File: src/rtl/i2s_pkg.sv
// Shared I2S defaults and types used by the transmit and receive audio blocks.
package i2s_pkg;

    localparam int unsigned SAMPLE_WIDTH_DEF = 24;
    localparam int unsigned SLOT_WIDTH_DEF   = 32;
    localparam int unsigned MCLK_DIV_DEF     = 4;
    localparam int unsigned FRAME_CYCLES_DEF = 2 * SLOT_WIDTH_DEF * MCLK_DIV_DEF;

    typedef enum logic {
        CH_LEFT  = 1'b0,
        CH_RIGHT = 1'b1
    } i2s_ch_e;

endpackage

File: src/rtl/i2s_clkgen.sv
// I2S timing base: divides AMCLK down to BCK and tracks the bit position within a stereo frame.
module i2s_clkgen
    import i2s_pkg::*;
#(
    parameter int unsigned SLOT_WIDTH = SLOT_WIDTH_DEF,
    parameter int unsigned MCLK_DIV   = MCLK_DIV_DEF
) (
    input  logic                            i_clk,
    input  logic                            i_rst_n,
    output logic                            o_sclk,
    output logic [$clog2(2*SLOT_WIDTH)-1:0] o_bit,
    output logic                            o_bck_fall,
    output logic                            o_load,
    output logic                            o_load_pre
);

    localparam int unsigned BIT_W = $clog2(2 * SLOT_WIDTH);
    localparam int unsigned DIV_W = $clog2(MCLK_DIV);

    localparam logic [DIV_W-1:0] DIV_LAST = DIV_W'(MCLK_DIV - 1);
    localparam logic [DIV_W-1:0] DIV_PRE  = DIV_W'(MCLK_DIV - 2);
    localparam logic [DIV_W-1:0] DIV_HALF = DIV_W'(MCLK_DIV / 2);
    localparam logic [BIT_W-1:0] BIT_LAST = BIT_W'(2 * SLOT_WIDTH - 1);

    logic [DIV_W-1:0] r_div;
    logic [DIV_W-1:0] w_div_next;
    logic [BIT_W-1:0] r_bit;
    logic             r_sclk;
    logic             w_bck_fall;
    logic             w_frame_end;

    always_comb begin
        w_div_next  = (r_div == DIV_LAST) ? '0 : r_div + 1'b1;
        w_bck_fall  = (r_div == DIV_LAST);
        w_frame_end = (r_bit == BIT_LAST);
    end

    // ASCLK is registered from the next divider value so it tracks d exactly
    always_ff @(posedge i_clk or negedge i_rst_n) begin
        if (!i_rst_n) begin
            r_div  <= '0;
            r_bit  <= '0;
            r_sclk <= 1'b0;
        end else begin
            r_div  <= w_div_next;
            r_sclk <= (w_div_next >= DIV_HALF);
            if (w_bck_fall) begin
                r_bit <= w_frame_end ? '0 : r_bit + 1'b1;
            end
        end
    end

    assign o_sclk     = r_sclk;
    assign o_bit      = r_bit;
    assign o_bck_fall = w_bck_fall;
    assign o_load     = w_bck_fall && w_frame_end;
    assign o_load_pre = (r_div == DIV_PRE) && w_frame_end;

endmodule

File: src/rtl/i2s_tx_serializer.sv
// Stereo PCM to Philips I2S transmitter with a single-pair pending register and valid/ready intake.
module i2s_tx_serializer
    import i2s_pkg::*;
#(
    parameter int unsigned SAMPLE_WIDTH = SAMPLE_WIDTH_DEF,
    parameter int unsigned SLOT_WIDTH   = SLOT_WIDTH_DEF,
    parameter int unsigned MCLK_DIV     = MCLK_DIV_DEF
) (
    input  logic                    AMCLK_i,
    input  logic                    nARST,
    input  logic [SAMPLE_WIDTH-1:0] sample_l_i,
    input  logic [SAMPLE_WIDTH-1:0] sample_r_i,
    input  logic                    sample_valid_i,
    output logic                    sample_ready_o,
    output logic                    ASCLK_o,
    output logic                    ALRCLK_o,
    output logic                    ASDATA_o,
    output logic                    frame_start_o,
    output logic                    underrun_o
);

    localparam int unsigned BIT_W = $clog2(2 * SLOT_WIDTH);
    localparam logic [BIT_W-1:0] BIT_LAST = BIT_W'(2 * SLOT_WIDTH - 1);
    localparam logic [BIT_W-1:0] SLOT_LEN = BIT_W'(SLOT_WIDTH);

    logic                    w_sclk;
    logic [BIT_W-1:0]        w_bit;
    logic                    w_bck_fall;
    logic                    w_load;
    logic                    w_load_pre;

    logic [SAMPLE_WIDTH-1:0] r_pend_l;
    logic [SAMPLE_WIDTH-1:0] r_pend_r;
    logic                    r_full;
    logic [SAMPLE_WIDTH-1:0] r_frame_l;
    logic [SAMPLE_WIDTH-1:0] r_frame_r;
    logic                    r_ready;
    i2s_ch_e                 r_lr;
    logic                    r_sdata;
    logic                    r_frame_start;
    logic                    r_underrun;

    logic                    w_accept;
    logic                    w_full_next;
    logic [BIT_W-1:0]        w_bit_next;
    logic                    w_right_next;
    logic [BIT_W-1:0]        w_pos_next;
    logic [SAMPLE_WIDTH-1:0] w_word;
    logic                    w_sdata_next;

    i2s_clkgen #(
        .SLOT_WIDTH (SLOT_WIDTH),
        .MCLK_DIV   (MCLK_DIV)
    ) u_clkgen (
        .i_clk      (AMCLK_i),
        .i_rst_n    (nARST),
        .o_sclk     (w_sclk),
        .o_bit      (w_bit),
        .o_bck_fall (w_bck_fall),
        .o_load     (w_load),
        .o_load_pre (w_load_pre)
    );

    assign w_accept = sample_valid_i && r_ready;

    always_comb begin
        w_full_next = r_full;
        if (w_load) begin
            w_full_next = w_accept;
        end else if (w_accept) begin
            w_full_next = 1'b1;
        end
    end

    // Serial bit is computed for the bit index that becomes current at the BCK fall;
    // slot position 0 is always 0, so the frame-register swap at load never shows.
    always_comb begin
        w_bit_next   = (w_bit == BIT_LAST) ? '0 : w_bit + 1'b1;
        w_right_next = (w_bit_next >= SLOT_LEN);
        w_pos_next   = w_right_next ? w_bit_next - SLOT_LEN : w_bit_next;
        w_word       = w_right_next ? r_frame_r : r_frame_l;
        w_sdata_next = 1'b0;
        for (int unsigned i = 0; i < SAMPLE_WIDTH; i++) begin
            if (w_pos_next == BIT_W'(SAMPLE_WIDTH - i)) begin
                w_sdata_next = w_word[i];
            end
        end
    end

    always_ff @(posedge AMCLK_i or negedge nARST) begin
        if (!nARST) begin
            r_pend_l      <= '0;
            r_pend_r      <= '0;
            r_full        <= 1'b0;
            r_frame_l     <= '0;
            r_frame_r     <= '0;
            r_ready       <= 1'b0;
            r_lr          <= CH_LEFT;
            r_sdata       <= 1'b0;
            r_frame_start <= 1'b0;
            r_underrun    <= 1'b0;
        end else begin
            // Registered form of !full || load, looking one cycle ahead
            r_ready       <= !w_full_next || w_load_pre;
            r_full        <= w_full_next;
            r_frame_start <= w_load;
            r_underrun    <= w_load && !r_full;
            if (w_load) begin
                r_frame_l <= r_full ? r_pend_l : '0;
                r_frame_r <= r_full ? r_pend_r : '0;
            end
            if (w_accept) begin
                r_pend_l <= sample_l_i;
                r_pend_r <= sample_r_i;
            end
            if (w_bck_fall) begin
                r_lr    <= w_right_next ? CH_RIGHT : CH_LEFT;
                r_sdata <= w_sdata_next;
            end
        end
    end

    assign sample_ready_o = r_ready;
    assign ASCLK_o        = w_sclk;
    assign ALRCLK_o       = (r_lr == CH_RIGHT);
    assign ASDATA_o       = r_sdata;
    assign frame_start_o  = r_frame_start;
    assign underrun_o     = r_underrun;

endmodule

File: config.mk
export PLATFORM = asap7
export DESIGN_NAME = i2s_tx_serializer
export DESIGN_NICKNAME = d
export VERILOG_FILES = /design/src/rtl/i2s_pkg.sv /design/src/rtl/i2s_clkgen.sv /design/src/rtl/i2s_tx_serializer.sv
export SDC_FILE = /design/constraint.sdc
export NUM_CORES = 1
export LEC_CHECK = 0
export ABC_AREA = 1
export BUFFER_PORTS_ARGS = -buffer_cell BUFx2_ASAP7_75t_R
export CORE_ASPECT_RATIO = 2
export CORE_MARGIN = 1
export CORE_UTILIZATION = 30
export CORNER = BC
export CTS_BUF_LIST = BUFx16f_ASAP7_75t_R
export DETAILED_ROUTE_END_ITERATION = 10
export PLACE_DENSITY = 0.48
export SLEW_MARGIN = 40
export SYNTH_ARGS = -nofsm -noshare
export SYNTH_HDL_FRONTEND = slang
export SYNTH_HIERARCHICAL = 1
export SYNTH_MINIMUM_KEEP_SIZE = 0
export SYNTH_SLANG_ARGS = --single-unit
File: constraint.sdc
# times in ps, capacitances in fF
create_clock -name AMCLK_i -period 640 [get_ports AMCLK_i]
set_input_delay 32 -clock AMCLK_i [delete_from_list [all_inputs] [get_ports AMCLK_i]]
set_output_delay 32 -clock AMCLK_i [all_outputs]
set_load 2 [all_outputs]
==> results of run 1 <==
==> cells in the final DEF (no fill, tap or decap), drive strengths merged, types with 5 or more instances in the layout <==
cell type | Yosys | routed
AO21 | 106 | 106
XOR2 | 6 | 6
AND3 | 5 | 5
INV | 36 | 42
DFFASRHQN | 110 | 110
TIEHI | 2 | 110
NAND2 | 32 | 32
AND2 | 5 | 5
NOR2 | 168 | 168
AOI21 | 20 | 20
NOR3 | 7 | 7
OAI21 | 21 | 21
BUF | 34 | 77
==> power groups by stage <==
stage	clock (mW)	sequential [mW]	combinational, mW
3_3_place_gp	0	0.183	0.0183
6_report	0.237	0.179	0.0210
5_1_grt	0.249	0.179	0.0226
2_1_floorplan	0	0.183	0.00597
3_5_place_dp	0	0.183	0.0183
4_1_cts	0.242	0.179	0.0183
==> layer usage <==
layer	global-route usage	routed length (um)	vias up
M2	0.122	627	2965
M1	-	-	2043
M6	0	0	0
M4	0.0190	83	44
M5	0.0251	66	0
M7	0	0	-
M3	0.140	997	152
==> registers in the layout, indices dropped and copies added (netlist names) <==
signal          cells
ALRCLK_o            1
ASDATA_o            1
frame_start_o       1
r_frame_l          24
r_frame_r          24
r_full              1
r_pend_l           24
r_pend_r           24
sample_ready_o      1
u_clkgen/o_bit      6
u_clkgen/r_div      2
underrun_o          1
==> kinds of logic after synthesis <==
logic type             after synthesis
buffers and inverters               70
XOR/XNOR                             6
flip-flops                         110
AO/OA/AOI/OAI                      153
AND/OR/NAND/NOR                    233
other                                2
==> worst max-delay path by stage <==
stage | from | end | slack (ps) | cells past startpoint
floorplan | u_clkgen/o_bit[2] | ASDATA_o | 385 | 12
global placement | u_clkgen/o_bit[0] | ASDATA_o | 334 | 12
detailed placement | u_clkgen/o_bit[0] | ASDATA_o | 329 | 12
CTS | u_clkgen/o_bit[0] | ASDATA_o | 326 | 12
global route | u_clkgen/o_bit[0] | ASDATA_o | 310 | 12
finish | u_clkgen/o_bit[0] | ASDATA_o | 319 | 12
==> layout make-up <==
type | instances | area share
clock buffers | 9 | 0.0283
clock inverters | 7 | 0.00686
inverters | 36 | 0.0177
multi-input cells | 392 | 0.376
flip-flops and latches | 110 | 0.409
well taps | 174 | 0.0497
tie cells | 110 | 0.0471
repair buffers | 68 | 0.0659
==> stage by stage <==
step	utilization	instances	hold slack, ps	power [mW]
after global routing	0.367	906	0.0105	0.450
after floorplan	-	682	15.1	0.189
after global placement	0.346	882	38.6	0.201
final	0.367	906	2.16	0.437
after CTS	0.359	898	0.882	0.440
after detailed placement	0.346	882	39.1	0.201
==> results.sh, run 1 <==
export IMPL_cpLargestDelayFamily="simple AND/OR/NAND/NOR gates"
export IMPL_hold_viol=0
export IMPL_io_pins=57
export IMPL_layout_nets=778
export IMPL_die_x_um=13.9
export IMPL_hp_class="primary input to register"
export IMPL_grt_max_degree=101
export IMPL_ant_nets=0
export IMPL_cp_start_kind="register"
export IMPL_vias_per_cell=5.74
export IMPL_min_path_cells=2
export IMPL_start_util=0.305
export IMPL_peakVddDrop_uv=1550
export IMPL_drive_above_1_share=0.157
export IMPL_yosys_area_share_simple=0.265
export IMPL_r2r_slack_ps=319
export IMPL_timing_fmax_mhz=3120
export IMPL_via_count=5204
export IMPL_ys_seq_area_frac=0.492
export IMPL_worstSetupEndpointType="register"
export IMPL_synthMostInstantiatedCell="NOR2x1"
export IMPL_synth_comb_area_leader="simple AND/OR/NAND/NOR gates"
export IMPL_multi_input_area_um2=38.3
export IMPL_rsz0062_at_grt="no"
export IMPL_synthTopCellsByArea="DFFASRHQNx1, NOR2x1, AO21x1"
export IMPL_clockBufferDepth=2
export IMPL_crit_chain="INVx1 > NAND2x2 > NOR2x2 > NAND3x1 > NAND2x1 > AOI21x1 > NAND2x1 > NAND2x1 > NOR2x1 > NAND2x1 > NOR2x1 > AOI21x1"
export IMPL_htreeDepth=3
export IMPL_dieArea_um2=358
export IMPL_ys_flop_type="DFFASRHQNx1"
export IMPL_synthAdderAreaFrac=0
export IMPL_dieHeight_um=25.8
export IMPL_clk_pin_slew_ps=12
export IMPL_n_antenna_cell=0
export IMPL_ys_ff_latch=110
export IMPL_switching_share=0.269
export IMPL_cpMaxStageDelayCell="DFFASRHQNx1"
export IMPL_grt_ovfl_total=0
export IMPL_synthCells=574
export IMPL_cts_buffers=9
export IMPL_drt_initial_drc_count=146
export IMPL_crit_type="register to register"
export IMPL_yosysUniqueCellTypes=36
export IMPL_core_area_um2=278
export IMPL_status="completed"
export IMPL_slew_violations=0
export IMPL_worst_hold_path_endpoint="r_pend_r[16]"
export IMPL_p_leak_nw=54.3
export IMPL_arrival_ps=345
export IMPL_cp_slowest_stage_delay_ps=48
export IMPL_r2r_start="u_clkgen/o_bit[0]"
export IMPL_fin_skew_ps=4.92
export IMPL_root_buffer="BUFx16f"
export IMPL_powerDensity_mw_per_mm2=4280
export IMPL_pre_cts_ws_ps=329
export IMPL_period_share=0.501
export IMPL_cts_post_setup_buffers_inserted=0
export IMPL_p_seq_frac=0.410
export IMPL_clock_sinks=110
export IMPL_async_flop_share=1.00
export IMPL_wl_per_cell_um=1.96
export IMPL_pwr_share_comb=0.048
export IMPL_p_sw_mw=0.118
export IMPL_critPathMaxFanout=11
export IMPL_setup_tns_final_ps=0
export IMPL_intPower_mw=0.319
export IMPL_io_buffers=56
export IMPL_grt_pass1_wl_mm=2.81
export IMPL_tightest_slew_ps=111
export IMPL_worstReg2RegEnd="ASDATA_o"
export IMPL_cpMostUsedCell="NAND2x1"
export IMPL_setup_viol=0
export IMPL_placed_area_um2=96.2
export IMPL_final_fill_count=1397
export IMPL_syn2layout_area_growth_pct=20.5
export IMPL_cts_tree="done"
export IMPL_netlist_area_um2=84.7
export IMPL_cts_hold_buf=0
export IMPL_dp_hpwl_mm=1.32
export IMPL_ys_warn_count=33
export IMPL_worst_path_buf_inv=1
export IMPL_totalWireLength_mm=1.78
export IMPL_synth_compound_area_frac=0.176
export IMPL_gp_congestion=0.577
export IMPL_cts_resized_gates=0
export IMPL_crit_required_ps=665
export IMPL_cap_violations=0
export IMPL_synth_xor_area_frac=0.0117
export IMPL_design_area_um2=102
export IMPL_fin_crit_ps=321
export IMPL_min_from="sample_r_i[16]"
export IMPL_rows=87
export IMPL_grt_total_usage=0.0631
export IMPL_grt_pass1_vias=5095
export IMPL_worstRegToRegCells=12
export IMPL_avgSynthCellArea_um2=0.148
export IMPL_detail_route_first_pass_iterations=4
export IMPL_regArea_um2=41.7
export IMPL_clock_power_share=0.542
export IMPL_relSlewSlack=0.652
export IMPL_insertion_delay_ps=41
export IMPL_fin_ws_ps=319
export IMPL_drc=0
export IMPL_synth_top_area_cell="DFFASRHQNx1"
export IMPL_synth_top_area_frac=0.492
export IMPL_synth_common_cells="NOR2x1, DFFASRHQNx1, AO21x1, INVx1, BUFx2"
Note: power is estimated with default switching activity, not from simulation.
==> inputs of run 2 (changes only) <==
PLACE_DENSITY = 0.5   (was 0.48)
clock period = 280 ps   (was 640 ps; I/O delays follow)
==> run 2 against run 1 <==
  * Total power increased by 140%
  * Clock power grew 130%
  * Register-to-register slack worse by 300 ps
  * Hold slack improved by 5.0 ps
  * Routed wire length down 1.7%
  * Die area unchanged
  * Worst setup slack lost 300 ps
  * Largest power group unchanged
  * Critical path type unchanged
  * First-iteration DRC count fell by 2.7%
  * Cell area up 6.6%
==> results.sh, run 2 (synthesis results as in run 1) <==
export IMPL_status="completed"
export IMPL_cpLargestDelayFamily="simple AND/OR/NAND/NOR gates"
export IMPL_powerDensity_mw_per_mm2=9500
export IMPL_vias_per_cell=5.47
export IMPL_utilization=0.392
export IMPL_p_leak_nw=58.1
export IMPL_peakVddDrop_uv=4840
export IMPL_wl_m2_um=606
export IMPL_fin_skew_ps=3.68
export IMPL_grt_pass1_vias=5528
export IMPL_cp_depth=13
export IMPL_via_count=5549
export IMPL_wl_m3_um=993
export IMPL_drt_initial_drc_count=142
export IMPL_dieArea_um2=358
export IMPL_endpoint="ASDATA_o"
export IMPL_cp_slowest_stage_delay_ps=48
export IMPL_period_share=0.918
export IMPL_drc=0
export IMPL_n_antenna_cell=0
export IMPL_layout_commonest_cell="NOR2x1"
export IMPL_worstReg2RegEnd="ASDATA_o"
export IMPL_layout_nets=886
export IMPL_root_buffer="BUFx16f"
export IMPL_cts_tree="done"
export IMPL_io_buffers=56
export IMPL_critPathMaxFanout=8
export IMPL_die_x_um=13.9
export IMPL_setup_viol=0
export IMPL_drive_above_1_share=0.268
export IMPL_gp_congestion=0.570
export IMPL_grt_pass1_wl_mm=2.86
export IMPL_htreeDepth=3
export IMPL_syn2layout_area_growth_pct=28.4
export IMPL_grt_total_usage=0.0632
export IMPL_grt_ovfl_total=0
export IMPL_totalWireLength_mm=1.74
export IMPL_cpMaxStageDelayCell="DFFASRHQNx1"
export IMPL_final_cell_mix="NOR2x1, BUFx2, DFFASRHQNx1, TIEHIx1, AO21x1"
export IMPL_cts_buffers=9
export IMPL_tightest_slew_ps=129
export IMPL_crit_chain="INVx1 > BUFx3 > INVx2 > NAND2x1 > NOR2x1 > AOI22x1 > NAND2x2 > NAND2x1 > NAND2x1 > NOR2x1 > NAND2x1 > NOR2x1 > AOI21x1"
export IMPL_crit_required_ps=304
export IMPL_rows=87
export IMPL_timing_fmax_mhz=3890
export IMPL_rsz0062_at_grt="no"
export IMPL_arrival_ps=281
export IMPL_cpMostUsedCell="NAND2x1"
export IMPL_hold_viol=0
export IMPL_r2r_slack_ps=23
export IMPL_final_fill_count=1375
export IMPL_insertion_delay_ps=41
export IMPL_cap_violations=0
export IMPL_crit_start="u_clkgen/o_bit[1]"
export IMPL_dieHeight_um=25.8
export IMPL_core_area_um2=278
export IMPL_clockBufferDepth=2
export IMPL_detail_route_first_pass_iterations=3
export IMPL_dp_hpwl_mm=1.33
export IMPL_relSlewSlack=0.595
export IMPL_setup_tns_final_ps=0
export IMPL_clock_sinks=110
export IMPL_worstSetupEndpointType="register"
export IMPL_hp_class="primary input to asynchronous set/reset pin"
export IMPL_start_util=0.305
export IMPL_io_pins=57
export IMPL_clk_pin_slew_ps=11
export IMPL_cp_start_kind="register"
export IMPL_wl_per_cell_um=1.72
export IMPL_worstRegToRegCells=13
export IMPL_worst_path_buf_inv=3
export IMPL_wl_m4_um=64
export IMPL_r2r_start="u_clkgen/o_bit[1]"
export IMPL_fin_crit_ps=257
export IMPL_ant_nets=0
export IMPL_slew_violations=0
export IMPL_grt_max_degree=47
export IMPL_crit_type="register to register"
==> run 2: per-stage QoR <==
| stage | instances | hold WS (ps) | total power [mW] | cell area [um2] | worst slack [ps] |
|---|---|---|---|---|---|
| 2_1_floorplan | 682 | -2.90 | 0.432 | 89.4 | 25.3 |
| 3_3_place_gp | 900 | 22.7 | 0.461 | 97.9 | 29.0 |
| 3_5_place_dp | 900 | 23.3 | 0.461 | 97.9 | 27.0 |
| 4_1_cts | 1014 | 3.20 | 1.04 | 109 | 21.8 |
| 5_1_grt | 1014 | 6.75 | 1.06 | 109 | 13.1 |
| 6_report | 1014 | 7.19 | 1.03 | 109 | 22.9 |
==> run 2: worst min path at each step <==
stage                        start            to  slack [ps]
global placement             nARST   r_pend_r[8]          23
CTS                          nARST        r_full           3
finish                       nARST   r_pend_r[3]           7
detailed placement           nARST   r_pend_r[8]          23
global route        sample_l_i[12]  r_pend_l[12]           7
floorplan                    nARST      ALRCLK_o          -3
==> run 2: metal layers <==
layer	up-vias	GRT usage	share of wire
M1	2259	-	-
M2	3087	0.120	0.35
M3	157	0.144	0.57
M4	44	0.0156	0.037
M5	2	0.0267	0.045
M6	0	0	0
M7	-	0	0
==> run 2: area by class of cell <==
| type | instances | area, um2 | area share |
|---|---|---|---|
| clock buffer | 9 | 2.89 | 0.0265 |
| clock inverter | 7 | 0.816 | 0.00751 |
| inverter | 36 | 1.81 | 0.0166 |
| multi-input combinational | 392 | 38.3 | 0.353 |
| sequential | 110 | 41.7 | 0.383 |
| tap | 174 | 5.07 | 0.0466 |
| tie | 110 | 4.81 | 0.0442 |
| timing repair buffer | 176 | 13.3 | 0.123 |
==> run 2: where the power goes <==
| group | internal (mW) | switching [mW] | leakage, nW |
|---|---|---|---|
| Clock | 0.307 | 0.245 | 3.38 |
| Combinational | 0.0356 | 0.0366 | 42.1 |
| Sequential | 0.409 | 0 | 12.6 |
==> run 2: timing repair <==
item,4_1_cts,5_1_grt
endpoints found under the hold margin,61,0
hold buffers,98,0
gates resized for setup,0,0
setup buffers,0,0
==> run 2: tightest hold or removal path, delay by kind of cell <==
kind	cells	cell delay, ps
buf+inv	3	53
==> inputs of run 3 (changes only) <==
ABC_AREA = 0   (was 1)
==> run 3 against run 2 <==
  * Hold slack better by 0.40 ps
  * Non-clock buffer count decreased by 2
  * Cell count shrank 9.6%
  * Sequential cell count is the same
  * Synthesized cell count is 15% lower
  * Largest cell class unchanged
==> results.sh, run 3 <==
export IMPL_n_antenna_cell=0
export IMPL_slew_violations=0
export IMPL_cts_buffers=9
export IMPL_ys_seq_area_frac=0.542
export IMPL_p_seq_frac=0.444
export IMPL_crit_start="u_clkgen/o_bit[0]"
export IMPL_peakVddDrop_uv=5850
export IMPL_drt_initial_drc_count=134
export IMPL_detail_route_first_pass_iterations=5
export IMPL_dp_hpwl_mm=1.20
export IMPL_layout_commonest_cell="BUFx2"
export IMPL_cts_post_setup_buffers_inserted=0
export IMPL_synth_top_area_frac=0.542
export IMPL_rows=83
export IMPL_ys_ff_latch=110
export IMPL_grt_pass1_vias=5260
export IMPL_intPower_mw=1.01
export IMPL_netlist_area_um2=76.9
export IMPL_cts_tree="done"
export IMPL_fin_crit_ps=272
export IMPL_vias_per_cell=5.87
export IMPL_arrival_ps=293
export IMPL_cp_start_kind="register"
export IMPL_dp_cells=801
export IMPL_p_sw_mw=0.416
export IMPL_grt_max_degree=98
export IMPL_setup_tns_final_ps=0
export IMPL_ant_nets=0
export IMPL_tightest_slew_ps=138
export IMPL_root_buffer="BUFx16f"
export IMPL_syn2layout_area_growth_pct=31.1
export IMPL_period_share=0.970
export IMPL_async_flop_share=1.00
export IMPL_critPathMaxFanout=16
export IMPL_ys_warn_count=33
export IMPL_synth_compound_area_frac=0.174
export IMPL_layout_nets=797
export IMPL_gp_congestion=0.630
export IMPL_wl_per_cell_um=1.78
export IMPL_cap_violations=0
export IMPL_die_x_um=13.3
export IMPL_pwr_share_comb=0.177
export IMPL_clock_power_share=0.379
export IMPL_start_util=0.304
export IMPL_powerDensity_mw_per_mm2=14100
export IMPL_drive_above_1_share=0.308
export IMPL_via_count=5387
export IMPL_io_pins=57
export IMPL_grt_ovfl_total=0
export IMPL_worstSetupEndpointType="register"
export IMPL_crit_type="register to register"
export IMPL_synth_common_cells="DFFASRHQNx1, OR3x1, AO21x1, NOR2x1, OAI21x1"
export IMPL_avgSynthCellArea_um2=0.158
export IMPL_rsz0062_at_grt="no"
export IMPL_synth_comb_area_leader="simple AND/OR/NAND/NOR gates"
export IMPL_p_leak_nw=48.0
export IMPL_r2r_start="u_clkgen/o_bit[0]"
export IMPL_hold_viol=0
export IMPL_synthCells=488
export IMPL_relSlewSlack=0.570
export IMPL_fin_cells=917
export IMPL_status="completed"
export IMPL_final_cell_mix="BUFx2, DFFASRHQNx1, TIEHIx1"
export IMPL_clock_sinks=110
export IMPL_setup_viol=0
export IMPL_dieArea_um2=328
export IMPL_cts_hold_buf=98
export IMPL_hp_class="primary input to register"
export IMPL_switching_share=0.293
export IMPL_ys_flop_type="DFFASRHQNx1"
export IMPL_crit_required_ps=302
export IMPL_min_from="sample_r_i[11]"
export IMPL_htreeDepth=3
export IMPL_grt_pass1_wl_mm=2.65
export IMPL_synth_top_area_cell="DFFASRHQNx1"
export IMPL_synth_xor_area_frac=0.0191
export IMPL_clk_pin_slew_ps=13
export IMPL_insertion_delay_ps=42
export IMPL_drc=0
export IMPL_grt_total_usage=0.0638
export IMPL_fin_skew_ps=7.68
export IMPL_timing_fmax_mhz=3680
export IMPL_yosysUniqueCellTypes=33
export IMPL_clockBufferDepth=2
export IMPL_yosys_area_share_simple=0.211
export IMPL_synthMostInstantiatedCell="DFFASRHQNx1"
export IMPL_dieHeight_um=24.6
export IMPL_synthAdderAreaFrac=0
export IMPL_cts_resized_gates=0
export IMPL_synthTopCellsByArea="DFFASRHQNx1, OR3x1, OAI21x1"
export IMPL_core_area_um2=253
export IMPL_totalWireLength_mm=1.63
export IMPL_io_buffers=56
==> run 3: metal layers <==
layer | vias to the layer above | GRT usage | wire, um
M7 | - | 0 | 0
M6 | 0 | 0 | 0
M2 | 3030 | 0.122 | 551
M3 | 212 | 0.140 | 910
M5 | 0 | 0.0346 | 93
M1 | 2078 | - | -
M4 | 67 | 0.0144 | 78
==> run 3: kinds of logic (layout without fill, tap and decap cells) <==
logic type | after synthesis | count (layout)
and+or+nand+nor | 175 | 175
AOI/OAI and AO/OA | 130 | 130
DFF | 110 | 110
buffers and inverters | 62 | 217
xor gates and xnor gates | 9 | 9
other | 2 | 110
==> run 3: final timing paths <==
check	end	slack (ps)	depth (start not counted)
setup / recovery	ASDATA_o	8	9
hold / removal	r_pend_r[11]	8	4
setup reg to reg	ASDATA_o	8	9
hold reg to reg	r_frame_l[14]	38	1
max in group asynchronous	underrun_o	196	5
min in group asynchronous	r_pend_r[14]	12	4
==> run 3: per-stage QoR <==
stage / cell area (um2) / util / total power, mW / setup slack (ps) / hold WS, ps
after global routing: 101 / 0.399 / 1.47 / 2.71 / 6.51
final: 101 / 0.399 / 1.42 / 8.27 / 7.59
after detailed placement: 89.7 / 0.355 / 0.861 / 19.7 / 18.9
after global placement: 89.7 / 0.355 / 0.858 / 24.2 / 18.3
after floorplan: 81.6 / - / 0.810 / 18.5 / -2.90
after CTS: 100 / 0.397 / 1.43 / 16.8 / 1.37
==> run 3: area by class of cell <==
cell class                      instances  area, um2
Tie cell                              110       4.81
Timing Repair Buffer                  174       13.5
Clock buffer                            9       2.89
Tap cell                              166       4.84
Inverter                               27       1.20
Clock inverter                          7      0.714
Sequential cell                       110       41.7
Fill cell                            1289        152
Multi-Input combinational cell        314       31.2
==> run 3: worst max-delay path, cell delays in order, from the launching register on <==
cell and delay [ps]:
DFFASRHQNx1 52, INVx1 17, BUFx3 26, NAND2x1 23, OR3x1 36, OA21x2 18
OA211x2 24, OR4x1 24, AND5x1 17, AOI22x1 10
==> run 3: power by group through the flow <==
stage | Clock (mW) | Sequential (mW) | Combinational (mW)
after floorplan | 0 | 0.629 | 0.181
after global placement | 0 | 0.640 | 0.218
after detailed placement | 0 | 0.641 | 0.220
after CTS | 0.546 | 0.633 | 0.251
after global routing | 0.563 | 0.637 | 0.267
final | 0.538 | 0.632 | 0.252
